--- src/rtl/sqrt_iter_unit.sv ---
// Iterative integer square root by odd-number accumulation.
// The loop keeps square = (k+1)^2 and delta = 2k+3. It stops at the first
// square greater than the radicand, which gives root = k = floor(sqrt(radicand)).
// N must be even and at least 4.
module sqrt_iter_unit #(
  parameter int unsigned N = 16
) (
  input  logic           clock,
  input  logic           reset,
  input  logic           start,
  input  logic [N-1:0]   radicand,
  output logic           ready,
  output logic           busy,
  output logic           done,
  output logic [N/2-1:0] root
);

  localparam int unsigned SQ_W = N + 1;
  localparam int unsigned DL_W = N / 2 + 2;
  localparam int unsigned RT_W = N / 2;

  typedef enum logic {
    IDLE = 1'b0,
    CALC = 1'b1
  } state_t;

  state_t          state;
  logic [N-1:0]    a_reg;
  logic [SQ_W-1:0] square;
  logic [DL_W-1:0] delta;

  // Control FSM and accumulation datapath, all outputs registered
  always_ff @(posedge clock or posedge reset) begin
    if (reset) begin
      state  <= IDLE;
      a_reg  <= '0;
      square <= SQ_W'(1);
      delta  <= DL_W'(3);
      ready  <= 1'b1;
      busy   <= 1'b0;
      done   <= 1'b0;
      root   <= '0;
    end else begin
      done <= 1'b0;
      case (state)
        IDLE: begin
          if (start) begin
            a_reg  <= radicand;
            square <= SQ_W'(1);
            delta  <= DL_W'(3);
            ready  <= 1'b0;
            busy   <= 1'b1;
            state  <= CALC;
          end
        end
        CALC: begin
          if (square <= {1'b0, a_reg}) begin
            square <= square + SQ_W'(delta);
            delta  <= delta + DL_W'(2);
          end else begin
            // delta = 2k+3 here, so (delta >> 1) - 1 recovers k
            root  <= RT_W'((delta >> 1) - DL_W'(1));
            done  <= 1'b1;
            ready <= 1'b1;
            busy  <= 1'b0;
            state <= IDLE;
          end
        end
        default: state <= IDLE;
      endcase
    end
  end

endmodule

--- config.mk ---
export PLATFORM = asap7
export DESIGN_NAME = sqrt_iter_unit
export DESIGN_NICKNAME = d
export VERILOG_FILES = /design/src/rtl/sqrt_iter_unit.sv
export SDC_FILE = /design/constraint.sdc
export NUM_CORES = 1
export LEC_CHECK = 0
export BUFFER_PORTS_ARGS = -buffer_cell BUFx2_ASAP7_75t_R
export CAP_MARGIN = 20
export CORE_ASPECT_RATIO = 0.75
export CORE_MARGIN = 3
export CORE_UTILIZATION = 30
export CORNER = TC
export CTS_BUF_LIST = BUFx8_ASAP7_75t_R
export CTS_CLUSTER_DIAMETER = 8
export DETAILED_ROUTE_END_ITERATION = 6
export PLACE_DENSITY = 0.47
export REMOVE_ABC_BUFFERS = 1
export SLEW_MARGIN = 20
export SYNTH_ARGS = -nofsm -noshare
export SYNTH_HDL_FRONTEND = slang
export SYNTH_SLANG_ARGS = --single-unit
--- constraint.sdc ---
# times in ps, capacitances in fF
create_clock -name clock -period 710 [get_ports clock]
set_input_delay 71 -clock clock [delete_from_list [all_inputs] [get_ports clock]]
set_output_delay 71 -clock clock [all_outputs]
set_load 2 [all_outputs]
==> insert_results.sql, run 1 <==
INSERT INTO impl_metrics (metric_group, metric, value, unit) VALUES
('drt', 'm3_length', '456', 'um'),
('floorplan', 'start_util', '31.1', '%'),
('global_route', 'pin_count_of_the_biggest_net_entering_global_routing', '56', ''),
('sta', 'layout_min_cycle_time', '473', 'ps'),
('drt', 'detailroute.wirelength.m4', '93', 'um'),
('placed_design', 'finalWeightedCongestion', '0.527', ''),
('cts', 'tritoncts_clock_tree', 'done', ''),
('drt', 'post_drt_via_cell_ratio', '6.68', ''),
('sta', 'fin_worst_skew', '3.93', 'ps'),
('global_route', 'grt_most_used_layer', 'M2', ''),
('sta', 'hold_viol_final', '0', ''),
('status', 'outcome', 'completed', ''),
('drt', 'vias', '3482', ''),
('cts', 'htree_levels', '2', ''),
('power', 'leakage_power_total', '39.8', 'nW'),
('finish', 'flip_flop_count_of_the_largest_register_all_copies_and_words_added', '17', ''),
('sta', 'worst-slew-pin-transition', '244', 'ps'),
('critical_path', 'cpMostUsedCell', 'AND4x1', ''),
('sta', 'timing.hold.ws', '39.7', 'ps'),
('drt', 'drc', '0', ''),
('yosys', 'synth_comb_area_leader', 'compound AO/OA/AOI/OAI gates', ''),
('yosys', 'synthAdderAreaFrac', '2.79', '%'),
('finish', 'final_cell_count_no_fill', '521', ''),
('critical_path', 'setup.worst_path.class', 'flip-flop to flip-flop', ''),
('critical_path', 'critPathBufInv', '0', ''),
('yosys', 'post_synth_num_cell_types', '38', ''),
('placed_design', 'hpwl', '776', 'um'),
('min_path', 'hold_path_startpoint', 'radicand[3]', ''),
('floorplan', 'die_height', '17.4', 'um'),
('yosys', 'sequential_element_share_of_the_synthesized_area', '39.9', '%'),
('sta', 'fin_setup_tns', '0', 'ps'),
('critical_path', 'crit-reg2reg-launch', 'square[8]', ''),
('floorplan', 'design.core.area', '168', 'um2'),
('global_route', 'use_m3', '5.95', '%'),
('placed_design', 'portBuffers', '29', ''),
('floorplan', 'die_area', '370', 'um2'),
('finish', 'diodes', '0', ''),
('finish', 'utilization', '34.5', '%'),
('critical_path', 'cp-startpoint', 'square[8]', ''),
('critical_path', 'max_stage_delay', '116', 'ps'),
('sta', 'slew_violations', '0', ''),
('finish', 'final_layout_size_suffix_gt1_share', '30.1', '%'),
('yosys', 'synthesis.yosys.warnings', '1', ''),
('min_path', 'timing.hold.worst.class', 'input pin to flip-flop', ''),
('yosys', 'synth_xor_area_share', '7.53', '%'),
('cts', 'clock_tree.root_cell', 'BUFx8', ''),
('drt', 'wire_per_inst', '2.04', 'um'),
('yosys', 'synth_compound_area_share', '22.3', '%'),
('cts', 'post_cts_resized', '0', ''),
('critical_path', 'critPathRequiredTime', '744', 'ps'),
('finish', 'syn2layout_area_growth', '10.8', '%'),
('global_route', 'grt_pass1_vias', '3219', ''),
('floorplan', 'fp.dieW', '21.2', 'um'),
('cts', 'clk_latency', '52', 'ps'),
('critical_path', 'critical_path_arrival', '507', 'ps'),
('placed_design', 'place_worst_setup_slack', '246', 'ps'),
('global_route', 'globalRoutem2Util', '8.80', '%'),
('cts', 'cts_buffers', '5', ''),
('yosys', 'synth_area_leader_cell', 'DFFASRHQNx1', ''),
('critical_path', 'slowest_stage', 'AO21x1', ''),
('floorplan', 'num_io_pins', '30', ''),
('yosys', 'mappedNetlistArea', '52.3', 'um2'),
('finish', 'number_of_nets_in_the_final_layout', '459', ''),
('yosys', 'synthArstFlopShare', '100', '%'),
('critical_path', 'crit_end_element', 'flip-flop', ''),
('drt', 'starting_drc_count_in_detailed_routing', '79', ''),
('critical_path', 'cell_class_contributing_the_biggest_share_of_worst_path_delay', 'simple AND/OR/NAND/NOR gates', ''),
('sta', 'worst_slew_margin_rel', '23.8', '%'),
('drt', 'wl', '1060', 'um'),
('sta', 'fmax', '2110', 'MHz'),
('yosys', 'synth_most_common_cell', 'DFFASRHQNx1', '');
## metrics by stage
stage / cell area, um2 / power [mW]
after floorplan: 52.2 / 0.484
after global placement: 56.9 / 0.530
after detailed placement: 56.9 / 0.531
after CTS: 57.9 / 0.586
after global routing: 57.9 / 0.613
final: 57.9 / 0.582
## power by group
part	internal (mW)	switching (mW)
combinational	0.175	0.149
sequential	0.140	0.0622
clock	0.0251	0.0299
## cell families (layout without fill, tap and decap cells)
| kind of cell | after synthesis | after routing |
|---|---|---|
| AOI/OAI and AO/OA | 100 | 100 |
| xor gates and xnor gates | 24 | 24 |
| adders and majority gates | 10 | 10 |
| buffers and inverters | 73 | 87 |
| DFF | 55 | 55 |
| other | 1 | 55 |
| and+or+nand+nor | 108 | 108 |
## cell type report
| cell class | instances | area (um2) | share of cell area [%] |
|---|---|---|---|
| clock buffer | 5 | 0.875 | 1.51 |
| timing repair buffer | 31 | 2.29 | 3.95 |
| multi-input combinational | 242 | 26.8 | 46.2 |
| clock inverter | 3 | 0.146 | 0.252 |
| inverter | 48 | 2.17 | 3.75 |
| sequential | 55 | 20.8 | 36.0 |
| tie | 55 | 2.41 | 4.15 |
| tap | 82 | 2.39 | 4.13 |
## path summary, 6_finish.rpt
path | end | slack, ps | cells after the start
max in group asynchronous | delta[1] | 564 | 3
min | a_reg[3] | 40 | 2
min in group asynchronous | done | 66 | 3
min reg2reg | delta[0] | 61 | 1
max reg2reg | square[16] | 237 | 7
max | square[16] | 237 | 7
## cell usage in the layout, fill, tap and decap left out, types with 3 or more instances in the layout
master / instances
DFFASRHQNx1: 55
OR2x2: 12
OA211x2: 6
AND5x1: 4
AND4x1: 6
AO21x1: 25
NOR2x1: 23
AND2x2: 12
AOI22x1: 4
OA221x2: 3
AOI21x1: 5
AO22x1: 5
INVx2: 3
OR3x1: 9
AND3x1: 18
OAI22x1: 5
OA21x2: 26
BUFx2: 29
XNOR2x2: 15
XOR2x2: 3
MAJx2: 8
BUFx8: 5
TIEHIx1: 55
XNOR2x1: 6
INVx1: 47
AO221x1: 6
NAND2x1: 22
OAI21x1: 7
## worst register-to-register path, stage by stage, from the launching register on
cell and delay (ps):
DFFASRHQNx1 97, XNOR2x1 35, AND4x1 41, AND5x1 45, AND4x2 43, AO21x1 116, AND4x1 58, OA21x2 22
## routing by layer
metal	share of wire, %	vias up
M7	0	-
M6	0	0
M5	2.8	0
M4	8.8	26
M3	43	141
M2	45	1995
M1	-	1320
(Power assumes the default switching activity.)
==> run 2: changes to the inputs <==
PLACE_DENSITY = 0.48   (was 0.47)
clock period = 380 ps   (was 710 ps; I/O delays follow)
==> run 2 against run 1 <==
Compared with the run above:
- the run now ends with setup timing unresolved
- clock skew down 1.2 ps
- core utilization up 2.6 points
- die area did not move
- register-to-register slack got worse by 250 ps
- routed wire length up 5.7%
- sequential cell count is the same
- sequential power rose by 62%
- critical path depth rose by 5
- via count rose by 7.3%
- clock power rose by 84%
- critical path type unchanged
- highest routed layer unchanged
==> insert_results.sql, run 2 (synthesized netlist as in run 1, its figures left out) <==
INSERT INTO impl_metrics (metric_group, metric, value, unit) VALUES
('status', 'outcome', 'finished with violations', ''),
('status', 'violations', 'setup timing', ''),
('drt', 'post_drt_via_cell_ratio', '6.62', ''),
('power', 'leakage_power_total', '47.1', 'nW'),
('cts', 'clkSlewWorstSetupHoldPaths', '19', 'ps'),
('finish', 'most-common-layout-cells', 'DFFASRHQNx1 (55), TIEHIx1 (55), INVx1 (45)', ''),
('sta', 'hold_viol_final', '0', ''),
('sta', 'grt_setup_unrepaired', 'yes', ''),
('placed_design', 'place_worst_setup_slack', '-20.6', 'ps'),
('drt', 'starting_drc_count_in_detailed_routing', '86', ''),
('floorplan', 'die_height', '17.4', 'um'),
('finish', 'utilization', '37.1', '%'),
('drt', 'wl', '1120', 'um'),
('floorplan', 'num_io_pins', '30', ''),
('sta', 'final.setup.worst_slack', '-9.30', 'ps'),
('critical_path', 'worstPathCellList', 'NOR2x1 -> FAx1 -> INVx1 -> FAx1 -> MAJx2 -> AO21x1 -> OA211x2 -> OA222x2 -> OR3x1 -> XNOR2x2 -> AOI21x1 -> OAI22x1', ''),
('critical_path', 'max_stage_delay', '64', 'ps'),
('min_path', 'timing.hold.worst.class', 'input pin to flip-flop', ''),
('sta', 'fmax', '2570', 'MHz'),
('sta', 'layout_min_cycle_time', '389', 'ps'),
('critical_path', 'cpMostUsedCell', 'FAx1', ''),
('floorplan', 'start_util', '31.1', '%'),
('critical_path', 'setup.worst_path.class', 'flip-flop to flip-flop', ''),
('power', 'vdd.ir_drop.worst', '4.13', 'mV'),
('cts', 'cts_hold_buffers', '0', ''),
('drt', 'vias', '3736', ''),
('finish', 'flip_flop_count_of_the_largest_register_all_copies_and_words_added', '17', ''),
('sta', 'worst-slew-pin-transition', '178', 'ps'),
('placed_design', 'hpwl', '866', 'um'),
('critical_path', 'critical_path.max_fanout', '2', ''),
('critical_path', 'critical_path_arrival', '421', 'ps'),
('sta', 'final_setup_violating_endpoints', '1', ''),
('global_route', 'pin_count_of_the_biggest_net_entering_global_routing', '38', ''),
('placed_design', 'portBuffers', '29', ''),
('global_route', 'grt_pass1_vias', '3468', ''),
('sta', 'slew_violations', '0', ''),
('critical_path', 'crit_end_element', 'flip-flop', ''),
('cts', 'cts_max_path_buffers', '2', ''),
('finish', 'register_area', '20.8', 'um2'),
('finish', 'diodes', '0', ''),
('cts', 'tritoncts_clock_tree', 'done', ''),
('critical_path', 'slowest_stage', 'DFFASRHQNx1', ''),
('finish', 'fillCellCount', '850', ''),
('flow_run', 'max_cap_violations', '0', ''),
('power', 'pwr_density_cell', '19200', 'nW/um2'),
('drt', 'detail-route-antenna-nets', '0', ''),
('sta', 'worst_slew_margin_rel', '44.3', '%'),
('cts', 'cts_buffers', '5', ''),
('cts', 'clk_latency', '50', 'ps'),
('sta', 'timing.hold.ws', '9.07', 'ps'),
('sta', 'fin_crit_sh', '102', '%'),
('critical_path', 'critical_path.startpoint_type', 'flip-flop', ''),
('global_route', 'gr-usage-all-layers', '3.70', '%'),
('finish', 'multiInputGateArea', '26.9', 'um2'),
('critical_path', 'critPathRequiredTime', '412', 'ps'),
('cts', 'htree_levels', '2', ''),
('floorplan', 'placement_rows', '41', ''),
('placed_design', 'finalWeightedCongestion', '0.527', ''),
('global_route', 'global_route.overflow_total', '0', ''),
('cts', 'clock_tree.root_cell', 'BUFx8', ''),
('finish', 'final_layout_size_suffix_gt1_share', '36.9', '%'),
('finish', 'final_area', '62.3', 'um2'),
('floorplan', 'die_area', '370', 'um2'),
('finish', 'number_of_nets_in_the_final_layout', '504', ''),
('drt', 'wire_per_inst', '1.99', 'um'),
('drt', 'drc', '0', ''),
('cts', 'cts.sink_count', '55', ''),
('placed_design', 'placement.cell_area', '60.8', 'um2'),
('global_route', 'grt_pass1_wl', '1810', 'um'),
('finish', 'syn2layout_area_growth', '19.1', '%'),
('sta', 'fin_worst_skew', '2.77', 'ps'),
('floorplan', 'fp.dieW', '21.2', 'um'),
('drt', 'drt_first_pass_iters', '3', ''),
('floorplan', 'design.core.area', '168', 'um2');
run 2: changes by cell type in the layout (fill, tap and decap cells not counted):
cell | before | now
BUFx3 | 2 | 41
BUFx6f | 0 | 6
INVx1 | 47 | 45
NOR2x1 | 23 | 22
NOR2x2 | 0 | 1
OR2x2 | 12 | 11
OR2x6 | 0 | 1
run 2: area by class of cell:
cell class	instances	area share [%]
inverter	48	3.51
sequential	55	33.5
clock inverter	1	0.0703
tap	82	3.84
timing repair buffer	76	10.6
multi-input combinational	242	43.3
tie	55	3.86
clock buffer	5	1.41
run 2: power by group:
| group | total (mW) | internal [mW] | switching (mW) |
|---|---|---|---|
| Sequential | 0.327 | 0.262 | 0.0659 |
| Combinational | 0.769 | 0.414 | 0.355 |
| Clock | 0.101 | 0.0458 | 0.0547 |
| Total | 1.20 | 0.722 | 0.475 |
run 2: layer usage:
metal  wire length, um  vias up  global-route usage, %
M1                   -     1409                      -
M2                 486     2163                   8.66
M3                 511      131                   6.87
M4                  92       33                   1.55
M5                  31        0                  0.939
M6                   0        0                      0
M7                   0        -                      0
run 2: metrics by stage:
stage          power (mW)  setup TNS, ps  instances
6_report             1.20          -9.30        564
5_1_grt              1.25          -44.1        564
4_1_cts              1.20          -8.93        563
3_5_place_dp         1.09          -21.1        554
3_3_place_gp         1.08          -17.8        554
2_1_floorplan       0.905           -684        400
run 2: critical path: cells and delay by family, from the launching register on:
family	cells	cell delay, ps
xor gates and xnor gates	1	32
buffers and inverters	1	19
adders and majority gates	3	82
DFF	1	64
AOI/OAI and AO/OA	5	120
and+or+nand+nor	2	52
run 2: path summary, 6_finish.rpt:
check / start / cells past startpoint / endpoint / slack, ps
max: delta[0] / 12 / square[9] / -9
min: radicand[13] / 2 / a_reg[13] / 9
max reg2reg: delta[0] / 12 / square[9] / -9
min reg2reg: square[2] / 1 / square[2] / 67
max in group asynchronous: reset / 3 / root[6] / 249
min in group asynchronous: reset / 2 / done / 22
run 2: what timing repair did:
action | 4_1_cts | 5_1_grt
pin swaps | 5 | 9
endpoints found under the setup margin | 4 | 7
resized for setup | 0 | 4
setup buffers | 3 | 1
==> run 3: changes to the inputs <==
SETUP_SLACK_MARGIN = 15.0   (was default)
==> run 3 against run 2 <==
Compared with the run above:
- the flow still finishes with violations (setup timing)
- non-clock buffer count grew 4
- worst hold slack about the same
- cell area is 1.0% higher
- worst setup slack worse by 0.24 ps
- routed wire length hardly changed
- combinational power up 2%
- largest power group unchanged
- highest routed layer unchanged
==> insert_results.sql, run 3 (synthesized netlist as in run 1, its figures left out) <==
INSERT INTO impl_metrics (metric_group, metric, value, unit) VALUES
('critical_path', 'worstPathCellList', 'NOR2x1 -> FAx1 -> INVx1 -> FAx1 -> MAJx2 -> AO21x1 -> OA211x2 -> OA222x2 -> OR3x1 -> XNOR2x2 -> AOI21x1 -> OAI22x1', ''),
('critical_path', 'reg2reg_to', 'square[9]', ''),
('placed_design', 'finalWeightedCongestion', '0.527', ''),
('floorplan', 'num_io_pins', '30', ''),
('critical_path', 'slowest_stage', 'DFFASRHQNx1', ''),
('finish', 'number_of_nets_in_the_final_layout', '508', ''),
('drt', 'wl', '1120', 'um'),
('status', 'violations', 'setup timing', ''),
('status', 'outcome', 'finished with violations', ''),
('sta', 'final_setup_violating_endpoints', '1', ''),
('cts', 'clkSlewWorstSetupHoldPaths', '19', 'ps'),
('placed_design', 'place_worst_setup_slack', '-20.6', 'ps'),
('global_route', 'global_route.overflow_total', '0', ''),
('power', 'vdd.ir_drop.worst', '4.14', 'mV'),
('placed_design', 'portBuffers', '29', ''),
('cts', 'clk_latency', '50', 'ps'),
('finish', 'final_layout_size_suffix_gt1_share', '38.5', '%'),
('finish', 'syn2layout_area_growth', '20.3', '%'),
('floorplan', 'die_area', '370', 'um2'),
('finish', 'most-common-layout-cells', 'DFFASRHQNx1 (55), TIEHIx1 (55), BUFx3 (44)', ''),
('critical_path', 'worst_r2r_path_depth', '12', ''),
('sta', 'hold_viol_final', '0', ''),
('finish', 'diodes', '0', ''),
('critical_path', 'critical_path_arrival', '422', 'ps'),
('drt', 'detail-route-antenna-nets', '0', ''),
('placed_design', 'hpwl', '866', 'um'),
('cts', 'cts_buffers', '5', ''),
('critical_path', 'cpMostUsedCell', 'FAx1', ''),
('critical_path', 'critPathRequiredTime', '412', 'ps'),
('power', 'leakage_power_total', '48.1', 'nW'),
('cts', 'htree_levels', '2', ''),
('sta', 'worst-slew-pin-transition', '178', 'ps'),
('sta', 'worst_slew_margin_rel', '44.3', '%'),
('floorplan', 'start_util', '31.1', '%'),
('finish', 'flip_flop_count_of_the_largest_register_all_copies_and_words_added', '17', ''),
('drt', 'wire_per_inst', '1.98', 'um'),
('cts', 'cts_hold_buffers', '0', ''),
('global_route', 'grt_pass1_vias', '3482', ''),
('global_route', 'grt_pass1_wl', '1810', 'um'),
('cts', 'tritoncts_clock_tree', 'done', ''),
('sta', 'fin_setup_tns', '-9.54', 'ps'),
('critical_path', 'cell_class_contributing_the_biggest_share_of_worst_path_delay', 'compound AO/OA/AOI/OAI gates', ''),
('placed_design', 'placement.cell_area', '60.8', 'um2'),
('drt', 'post_drt_via_cell_ratio', '6.61', ''),
('sta', 'fmax', '2570', 'MHz'),
('power', 'pwr_density_cell', '19200', 'nW/um2'),
('min_path', 'timing.hold.worst.class', 'input pin to flip-flop', ''),
('critical_path', 'critPathBufInv', '1', ''),
('sta', 'fin_crit_sh', '103', '%'),
('critical_path', 'setup.worst_path.class', 'flip-flop to flip-flop', ''),
('finish', 'utilization', '37.4', '%'),
('cts', 'clock_tree.root_cell', 'BUFx8', ''),
('critical_path', 'regToRegSetupSlack', '-10', 'ps'),
('floorplan', 'die_height', '17.4', 'um'),
('finish', 'final_area', '62.9', 'um2'),
('floorplan', 'placement_rows', '41', ''),
('sta', 'grt_setup_unrepaired', 'yes', ''),
('critical_path', 'critical_path.max_fanout', '2', ''),
('global_route', 'gr-usage-all-layers', '3.71', '%'),
('sta', 'final.setup.worst_slack', '-9.54', 'ps'),
('flow_run', 'max_cap_violations', '0', ''),
('cts', 'cts_max_path_buffers', '2', ''),
('min_path', 'min_delay_path_depth', '2', ''),
('sta', 'fin_worst_skew', '2.84', 'ps'),
('global_route', 'pin_count_of_the_biggest_net_entering_global_routing', '38', ''),
('sta', 'layout_min_cycle_time', '390', 'ps'),
('drt', 'vias', '3752', ''),
('power', 'total_power_consumption_of_the_routed_design', '1.21', 'mW'),
('sta', 'slew_violations', '0', ''),
('floorplan', 'design.core.area', '168', 'um2'),
('drt', 'drc', '0', ''),
('floorplan', 'fp.dieW', '21.2', 'um'),
('critical_path', 'crit_end_element', 'flip-flop', ''),
('drt', 'drt_first_pass_iters', '3', ''),
('min_path', 'hold_path_startpoint', 'radicand[13]', ''),
('min_path', 'holdPathEnd', 'a_reg[13]', ''),
('drt', 'starting_drc_count_in_detailed_routing', '95', ''),
('critical_path', 'critical_path.startpoint_type', 'flip-flop', ''),
('finish', 'fillCellCount', '859', ''),
('cts', 'cts.sink_count', '55', ''),
('critical_path', 'max_stage_delay', '64', 'ps'),
('critical_path', 'crit-reg2reg-launch', 'delta[0]', '');
-- run 3: worst max path at each step --
stage,from,end,slack (ps),cells past startpoint
floorplan,delta[1],square[9],-56,12
global placement,delta[1],square[9],-18,12
detailed placement,square[0],square[9],-21,12
CTS,square[0],square[9],-9,12
global route,delta[0],square[9],-22,12
finish,delta[0],square[9],-10,12
-- run 3: area by class of cell --
cell class	instances	area [um2]	share of cell area [%]
sequential	55	20.8	33.2
inverter	48	2.23	3.55
clock buffer	5	0.875	1.39
tap	82	2.39	3.80
clock inverter	1	0.0437	0.0696
tie	55	2.41	3.83
multi-input combinational	242	27.1	43.1
timing repair buffer	80	6.95	11.1
-- run 3: where the power goes --
part	switching [mW]	internal, mW
logic	0.360	0.421
registers	0.0647	0.262
clock network	0.0549	0.0458
total	0.479	0.728
-- run 3: through the flow --
stage,instances,hold WS (ps)
after floorplan,400,48.7
after global placement,554,65.2
after detailed placement,554,65.3
after CTS,565,7.49
after global routing,568,5.88
final,568,9.05
-- run 3: timing repair --
| action | 4_1_cts | 5_1_grt |
|---|---|---|
| endpoints found under the setup margin | 8 | 20 |
| endpoints found under the hold margin | 0 | 0 |
| setup buffers | 5 | 3 |
| resized for setup | 4 | 7 |
| pin swaps | 17 | 10 |
-- run 3: per-layer routing --
layer	up-vias	wire length, um	global-route usage (%)	share of wire, %
M7	-	0	0	0
M5	0	31	0.939	2.8
M6	0	0	0	0
M3	134	510	6.89	45
M4	33	90	1.55	8.0
M1	1417	-	-	-
M2	2168	491	8.68	44
